File: src/rtl/sll_shifter.sv
// sll_shifter: 32-bit logical left barrel shifter, five cascaded 2:1 mux rows.
// Define SLL_OUT_REG_EN for a registered output (async reset, 1-cycle latency).
`default_nettype none

module sll_shifter (
  input  logic        clk,
  input  logic        rst,
  input  logic [31:0] in,
  input  logic [4:0]  select,
  output logic [31:0] out
);

  // stage[0] is the operand; stage[j+1] is stage[j] shifted by 2^j when select[j] is set.
  logic [5:0][31:0] stage;

  assign stage[0] = in;

  for (genvar j = 0; j < 5; j++) begin : g_stage
    for (genvar k = 0; k < 32; k++) begin : g_bit
      if (k >= (1 << j)) begin : g_mux
        assign stage[j+1][k] = select[j] ? stage[j][k-(1<<j)] : stage[j][k];
      end else begin : g_zero
        assign stage[j+1][k] = select[j] ? 1'b0 : stage[j][k];
      end
    end
  end

`ifdef SLL_OUT_REG_EN
  always_ff @(posedge clk or posedge rst) begin
    if (rst) begin
      out <= 32'h0000_0000;
    end else begin
      out <= stage[5];
    end
  end
`else
  // Clock and reset stay on the port list for a build-independent footprint.
  logic unused_clk_rst;
  assign unused_clk_rst = clk ^ rst;
  assign out            = stage[5];
`endif

endmodule

`default_nettype wire

File: config.mk
export PLATFORM = asap7
export DESIGN_NAME = sll_shifter
export DESIGN_NICKNAME = d
export VERILOG_FILES = /design/src/rtl/sll_shifter.sv
export SDC_FILE = /design/constraint.sdc
export NUM_CORES = 1
export LEC_CHECK = 0
export ABC_AREA = 1
export CAP_MARGIN = 10
export CORE_ASPECT_RATIO = 1.4
export CORE_MARGIN = 1
export CORE_UTILIZATION = 60
export CORNER = TC
export DETAILED_ROUTE_END_ITERATION = 7
export DONT_BUFFER_PORTS = 1
export PLACE_DENSITY = 0.78
export RECOVER_POWER = 50
export SLEW_MARGIN = 20
export SYNTH_ARGS = -nofsm -noshare
export SYNTH_HDL_FRONTEND = slang
export SYNTH_SLANG_ARGS = --single-unit
File: constraint.sdc
# times in ps, capacitances in fF
create_clock -name vclk -period 435
set_input_delay 43.5 -clock vclk [all_inputs]
set_output_delay 43.5 -clock vclk [all_outputs]
set_load 1 [all_outputs]
Yosys cells after proc, flatten, opt, wreduce, memory -nomap -nowiden. Index checks and enable logic that the tools add are counted.

Flip-flop bits (word level): 0. Word-level logic and storage cells: 160.

Mux-type cells: 160.

Operators with widths (count): 1-bit two-way mux (160).

Depth between registers and ports, before layout. Gate-level depths: netlist (run 1).

Word-level depth: 5. Depth in mapped cells: 9.

Least setup slack after synthesis (run 1). Ideal clock, no wire load.

Path type: input to output. From: input select[0]. To: output out[27]. Slack: 201.1 ps. Arrival time: 190.4 ps. Data required time: 391.5 ps. Cell stages on the path: 8. Cells stage by stage: BUFx12f -> BUFx6f -> NAND2x1 -> AOI21x1 -> OAI21x1 -> NOR2x1 -> OAI21x1 -> NAND2x2.

Longest elaborated chain between the ends: 5.

Ends and longest elaborated chain: start, declared (RTL line 9) `input logic [4:0] select,`; 1-bit two-way mux (2 in a row) (RTL line 21) `assign stage[j+1][k] = select[j] ? stage[j][k-(1<<j)] : stage[j][k];`; 1-bit two-way mux, on equally long branches (RTL line 21, 23); 1-bit two-way mux (RTL line 21); 1-bit two-way mux (*) (RTL line 21); end, declared (RTL line 10) `output logic [31:0] out`.

Mark *: on every way between the ends. The rest lies on a longest branch, timed or not.

Worst setup path after layout (run 1).
From: input select[2]. To: output out[21].

Longest elaborated chain between the ends: 3.

Ends and longest elaborated chain (RTL line): 1-bit two-way mux (21); 1-bit two-way mux, on equally long branches (21, 23); 1-bit two-way mux (*) (21).

Marked as above.

==> flow_summary.json, run 1 <==
{
  "worst_pin_slew_ps": 150,
  "hold_path_depth": 1,
  "cpPeakStageDelay_ps": 71,
  "overflow": 0,
  "hpwl_um": 664,
  "crit_required_ps": 392,
  "dp_slack_ps": 152,
  "placed_cell_area_um2": 35.1,
  "postSynthNetCount": 378,
  "drt_first_iter_violations": 44,
  "relSlewSlack": 0.531,
  "setup.worst_path.start_class": "input pin",
  "grt_pass1_vias": 2791,
  "num_io_pins": 71,
  "highest_layer": "M5",
  "synth_top_cell_by_area": "AOI21x1",
  "cp_cell_sequence": "INVx2 -> BUFx2 -> OAI21x1 -> NAND2x1 -> AOI21x1 -> AOI21x1",
  "die_w_um": 8.62,
  "final_cell_mix": "104 x AOI21x1, 76 x OAI21x1, 74 x NAND2x1",
  "critPathKind": "input pin to primary output",
  "syn_area_um2": 36.8,
  "port_buffers": 0,
  "switchingPower_w": 0.0000493,
  "ff_latch_area_um2": 0,
  "wl_um": 788,
  "crit_buf_inv": 2,
  "synth_top_area_share": 0.330,
  "vias_per_cell": 7.46,
  "drc": 0,
  "total_power_w": 0.0000749,
  "grt.total_usage": 0.0991,
  "synth_area_per_cell_um2": 0.109,
  "power_density_nw_per_um2": 2140,
  "p_sw_frac": 0.658,
  "hp-class": "input pin to primary output",
  "min_to": "out[0]",
  "ant_nets": 0,
  "worstPathArrival_ps": 284,
  "ctsResizeCount": 0,
  "drive_above_1_share": 0.103,
  "area_growth_pct": -4.75,
  "wl_m3_um": 435,
  "ys_warn_count": 1,
  "postSynthCellCount": 339,
  "routedLengthm2_um": 223,
  "layout.cells.most_common": "AOI21x1",
  "seq_cell_count": 0,
  "diodes": 0,
  "wl_per_cell_um": 2.08,
  "cts_hold_buf": 0,
  "peakVddDrop_v": 0.000450,
  "slowest_stage": "BUFx2",
  "fillers": 370,
  "cp_max_fo": 28,
  "finalSetupTns_ps": 0,
  "setup_viol": 0,
  "dieArea_um2": 97.1,
  "finalWeightedCongestion": 0.540,
  "slew_viol_final": 0,
  "combinationalPowerShare": 1.000,
  "grt_first_pass_wirelength_um": 1280,
  "die_y_um": 11.3,
  "cp_top_family": "buffers and inverters",
  "p_clk_frac": 0,
  "fin_area_um2": 35.1,
  "firstDrtPassIters": 3,
  "nets": 352,
  "final.setup.worst_slack_ps": 108,
  "m4_length_um": 87,
  "yosys.cell_types.count": 24,
  "fin_crit_ps": 327,
  "grt_max_degree": 35,
  "dr_total_vias": 2829,
  "fin_crit_sh": 0.752,
  "ys_top_cells_by_area": "AOI21x1 33%, OAI21x1 24%, NAND2x1 18%",
  "rsz0062_at_grt": "false",
  "start_util": 0.609,
  "maxCapViolations": 0,
  "cp-end-kind": "primary output",
  "cellLeakagePower_nw": 24.6,
  "clock_buffers": 0,
  "p_seq_frac": 0,
  "core_um2": 60.5,
  "core.rowCount": 34,
  "crit_top_cell": "AOI21x1",
  "timing.hold.ws_ps": 96.9,
  "seq_area_frac_synth": 0,
  "status": "complete, no violations",
  "hold_violations": 0,
  "cts_setup_buffers": 0,
  "hp-start": "select[4]",
  "fmax_mhz": 3060,
  "power.internal_w": 0.0000256
}
## cell families after synthesis
| family | share of synthesized area |
|---|---|
| AO/OA/AOI/OAI | 0.610 |
| AND/OR/NAND/NOR | 0.267 |
| buffers and inverters | 0.123 |
## through the flow
step	std cells	utilization
after CTS	379	0.581
final	379	0.580
after global routing	379	0.580
after global placement	379	0.581
after detailed placement	379	0.581
after floorplan	339	-
## metal layers
metal  GRT usage  vias up
M1             -     1132
M2         0.185     1495
M3         0.236      158
M4        0.0321       44
M5        0.0214        0
M6             0        0
M7             0        -
## synthesized netlist by cell type
cell     count
AND4x1       1
INVx2        1
AND3x1       7
NAND2x2     10
INVx3        1
INVx1        5
INVx8        1
OA21x2       9
NOR2x1       4
AND2x2       4
OR3x1        1
BUFx4f       2
NAND2x1     74
BUFx12f      4
BUFx3        8
BUFx5        1
AND3x2       3
BUFx2        7
AOI21x1    104
OR4x1        1
OAI21x1     76
AO21x1       6
BUFx10       2
BUFx6f       7
## cell type report
cell class | instances | area (µm²) | share of cell area
inverters | 8 | 0.496 | 0.0141
multi-input cells | 300 | 32.3 | 0.921
well taps | 68 | 1.98 | 0.0565
repair buffers | 3 | 0.306 | 0.00873
## worst max-delay path by stage
| stage | startpoint | end | slack, ps | cells after the start |
|---|---|---|---|---|
| 6_report | select[2] | out[21] | 108 | 6 |
| 2_1_floorplan | select[0] | out[27] | 201 | 8 |
| 5_1_grt | select[2] | out[21] | 100 | 6 |
| 4_1_cts | select[2] | out[21] | 152 | 6 |
| 3_3_place_gp | select[2] | out[22] | 151 | 6 |
| 3_5_place_dp | select[2] | out[21] | 152 | 6 |
## power by group through the flow
stage | Clock (W) | Combinational (W) | Sequential [W]
after global placement | 0 | 0.0000745 | 0
after floorplan | 0 | 0.0000859 | 0
after detailed placement | 0 | 0.0000754 | 0
final | 0 | 0.0000749 | 0
after global routing | 0 | 0.0000785 | 0
after CTS | 0 | 0.0000754 | 0
(Power assumes the default switching activity.)
==> run 2: changes to the inputs <==
- ABC_AREA: 1 -> 0
- PLACE_DENSITY: 0.78 -> 0.81
- clock period: 435 -> 290 ps (I/O delays scaled with it)
==> run 2 against run 1 <==
Cell count shrank 17%. Non-clock buffer count is the same. Sequential share of layout area is the same. Setup slack lost 79 ps. Power grew 38%. Largest power group unchanged. Critical endpoint is now out[29]. Highest routed layer unchanged. Count of clock-buffer cells in the layout is the same.
==> flow_summary.json, run 2 <==
{
  "status": "complete, no violations",
  "grt_first_pass_wirelength_um": 1060,
  "yosys.cell_types.count": 29,
  "worstPathArrival_ps": 232,
  "power.internal_w": 0.0000499,
  "nets": 296,
  "fin_area_um2": 28.0,
  "combinationalPowerShare": 1.000,
  "fillers": 285,
  "grt.total_usage": 0.101,
  "postSynthNetCount": 315,
  "seq_cell_count": 0,
  "dr_total_vias": 2601,
  "utilization": 0.619,
  "synth_most_common_cell": "AND2x2",
  "placed_cell_area_um2": 28.0,
  "finalSetupTns_ps": 0,
  "cp-end-kind": "primary output",
  "total_power_w": 0.000103,
  "drive_above_1_share": 0.361,
  "ys_top_cells_by_area": "AND2x2 14%, AOI21x1 13%, AO22x1 12%",
  "start_util": 0.630,
  "cts_setup_buffers": 0,
  "seq_area_frac_synth": 0,
  "dieArea_um2": 79.4,
  "layout.cells.most_common": "AND2x2",
  "synthTopCellsByCount": "47 x AND2x2, 32 x AOI21x1, 27 x AO22x1, 23 x AO21x1, 20 x NOR2x1",
  "slew_viol_final": 0,
  "synth_top_area_share": 0.144,
  "synth_top_cell_by_area": "AND2x2",
  "hpwl_um": 562,
  "wl_per_cell_um": 2.16,
  "die_y_um": 10.2,
  "diodes": 0,
  "drt_first_iter_violations": 56,
  "p_seq_frac": 0,
  "ys_warn_count": 1,
  "vias_per_cell": 8.31,
  "wl_um": 677,
  "cellLeakagePower_nw": 20.0,
  "grt_max_degree": 38,
  "peakVddDrop_v": 0.00142,
  "setup_viol": 0,
  "port_buffers": 0,
  "fin_crit_ps": 261,
  "synth_area_per_cell_um2": 0.103,
  "rsz0062_at_grt": "false",
  "syn_area_um2": 28.5,
  "area_growth_pct": -1.69,
  "ctsResizeCount": 0,
  "die_w_um": 7.82,
  "ff_latch_area_um2": 0,
  "switchingPower_w": 0.0000531,
  "core.rowCount": 29,
  "relSlewSlack": 0.722,
  "setup.worst_path.start_class": "input pin",
  "cp_max_fo": 37,
  "drc": 0,
  "timing.hold.ws_ps": 82.7,
  "critPathKind": "input pin to primary output",
  "firstDrtPassIters": 4,
  "final_cell_mix": "47 x AND2x2, 32 x AOI21x1, 27 x AO22x1",
  "hold_violations": 0,
  "overflow": 0,
  "p_clk_frac": 0,
  "worst_pin_slew_ps": 88.9,
  "maxCapViolations": 0,
  "ant_nets": 0,
  "core_um2": 45.2,
  "grt_pass1_vias": 2320,
  "num_io_pins": 71,
  "crit_required_ps": 261,
  "p_sw_frac": 0.515,
  "fin_crit_sh": 0.900,
  "cts_hold_buf": 0,
  "power_density_nw_per_um2": 3680,
  "fmax_mhz": 3830,
  "clock_buffers": 0,
  "postSynthCellCount": 276,
  "finalWeightedCongestion": 0.551,
  "hp-class": "input pin to primary output"
}
## run 2: cell type report
cell class / count / area [µm²] / share of cell area
well taps: 58 / 1.69 / 0.0604
inverters: 13 / 0.612 / 0.0219
repair buffers: 3 / 0.248 / 0.00885
multi-input cells: 239 / 25.5 / 0.909
## run 2: critical path, stage by stage
cell and delay [ps]:
INVx4 23, AO21x1 36, AO22x1 28, AO21x1 31
AO222x2 44, OR3x1 32
## run 2: logic make-up after synthesis
logic type | after synthesis | share of synthesized area
and+or+nand+nor | 106 | 0.333
buffers and inverters | 37 | 0.106
AOI/OAI and AO/OA | 133 | 0.561
## run 2: path summary, 6_finish.rpt
check | startpoint | endpoint | slack (ps) | cells after the start
max | select[1] | out[29] | 29 | 6
min | select[2] | out[11] | 83 | 1
## run 2: layer usage
| metal | global-route usage | routed length (µm) |
|---|---|---|
| M2 | 0.207 | 203 |
| M3 | 0.214 | 322 |
| M4 | 0.0424 | 109 |
| M5 | 0.0233 | 42 |
| M6 | 0 | 0 |
| M7 | 0 | 0 |
## run 2: metrics by stage
step,cells,worst slack (ps)
finish,313,29.1
global placement,313,33.5
detailed placement,313,32.5
floorplan,276,43.6
global route,313,25.7
CTS,313,32.9
## run 2: power by group through the flow
stage | clock network [W] | logic, W | registers (W)
final | 0 | 0.000103 | 0
after global routing | 0 | 0.000107 | 0
after floorplan | 0 | 0.000105 | 0
after global placement | 0 | 0.000102 | 0
after detailed placement | 0 | 0.000103 | 0
after CTS | 0 | 0.000103 | 0
==> run 3: changes to the inputs <==
- ABC_AREA: 0 -> unset
- RECOVER_POWER: 50 -> unset
==> run 3 against run 2 <==
Count of clock-buffer cells in the layout unchanged. Non-clock buffer count did not move. Power barely moved. Hold slack stayed put. Cell count unchanged. Sequential share of layout area unchanged. Wire length stayed put. Critical endpoint is now out[31]. Global-route usage unchanged. Combinational power is essentially flat. Critical path depth unchanged. Die area is the same.
==> flow_summary.json, run 3 (synthesis results as in run 2) <==
{
  "status": "complete, no violations",
  "port_buffers": 0,
  "finalSetupTns_ps": 0,
  "cellLeakagePower_nw": 20.0,
  "area_growth_pct": -1.64,
  "timing.hold.ws_ps": 82.7,
  "cpPeakStageDelay_ps": 46,
  "dieArea_um2": 79.4,
  "cp_cell_sequence": "INVx1 -> AND2x2 -> AO22x1 -> NOR2x1 -> AO222x2 -> OR3x1",
  "vias_per_cell": 8.31,
  "grt_pass1_vias": 2320,
  "dr_total_vias": 2601,
  "wl_m3_um": 322,
  "crit_required_ps": 261,
  "finalWeightedCongestion": 0.551,
  "hold_path_depth": 1,
  "fmax_mhz": 3830,
  "maxCapViolations": 0,
  "peakVddDrop_v": 0.00142,
  "grt.total_usage": 0.101,
  "fin_crit_ps": 261,
  "ant_nets": 0,
  "nets": 296,
  "layout.cells.most_common": "AND2x2",
  "ctsResizeCount": 0,
  "overflow": 0,
  "core_um2": 45.2,
  "slew_viol_final": 0,
  "hp-class": "input pin to primary output",
  "setup.worst_path.start_class": "input pin",
  "fin_cells": 313,
  "ff_latch_area_um2": 0,
  "seq_cell_count": 0,
  "grt_max_degree": 38,
  "wl_um": 677,
  "m4_length_um": 109,
  "core.rowCount": 29,
  "cts_hold_buf": 0,
  "drc": 0,
  "fillers": 284,
  "grt_first_pass_wirelength_um": 1060,
  "rsz0062_at_grt": "false",
  "die_y_um": 10.2,
  "crit_start": "select[0]",
  "die_w_um": 7.82,
  "num_io_pins": 71,
  "worstPathArrival_ps": 232,
  "hold_violations": 0,
  "start_util": 0.630,
  "drt_first_iter_violations": 56,
  "routedLengthm2_um": 203,
  "fin_crit_sh": 0.901,
  "dp.cells": 313,
  "cp_max_fo": 34,
  "relSlewSlack": 0.722,
  "clock_buffers": 0,
  "power_density_nw_per_um2": 3680,
  "min_to": "out[11]",
  "setup_viol": 0,
  "drive_above_1_share": 0.361,
  "critPathKind": "input pin to primary output",
  "worst_pin_slew_ps": 88.9,
  "firstDrtPassIters": 4,
  "hp-start": "select[2]",
  "wl_per_cell_um": 2.16,
  "diodes": 0,
  "final_cell_mix": "47 x AND2x2, 32 x AOI21x1, 27 x AO22x1",
  "cp-end-kind": "primary output",
  "hpwl_um": 562,
  "slowest_stage": "AO222x2",
  "cts_setup_buffers": 0
}
run 3: cell count changes in the layout (fill, tap and decap cells not counted):
cell,delta
BUFx2,-1
BUFx3,+1
run 3: per-stage QoR:
step / util / area (µm²) / power [W] / setup WS [ps]
finish: 0.619 / 28.0 / 0.000103 / 28.8
global route: 0.619 / 28.0 / 0.000108 / 25.7
CTS: 0.619 / 28.0 / 0.000103 / 32.9
detailed placement: 0.619 / 28.0 / 0.000103 / 32.5
global placement: 0.619 / 28.0 / 0.000102 / 33.5
floorplan: - / 28.5 / 0.000105 / 43.6
run 3: cell type report:
| type | instances | area [µm²] | share of cell area |
|---|---|---|---|
| multi-input combinational | 239 | 25.5 | 0.908 |
| tap | 58 | 1.69 | 0.0604 |
| inverter | 13 | 0.612 | 0.0219 |
| timing repair buffer | 3 | 0.262 | 0.00937 |
run 3: layer usage:
layer,vias to the layer above,share of wire,global-route usage
M7,-,0,0
M6,0,0,0
M5,0,0.062,0.0233
M4,46,0.16,0.0424
M3,238,0.48,0.214
M2,1325,0.30,0.207
M1,992,-,-
run 3: how the worst max path moves through the flow:
stage	end	slack, ps
final	out[31]	29
after global routing	out[29]	26
after floorplan	out[12]	44
after detailed placement	out[29]	32
after global placement	out[29]	33
after CTS	out[29]	33
run 3: power breakdown:
part           total [W]  leakage (nW)  switching (W)  internal, W
combinational   0.000103          20.0      0.0000531    0.0000500
sequential             0             0              0            0
clock                  0             0              0            0
total           0.000103          20.0      0.0000531    0.0000500
run 3: critical path, delay by kind of cell:
kind                   cells  cell delay [ps]
and+or+nand+nor            3               92
buffers and inverters      1               24
AOI/OAI and AO/OA          2               80
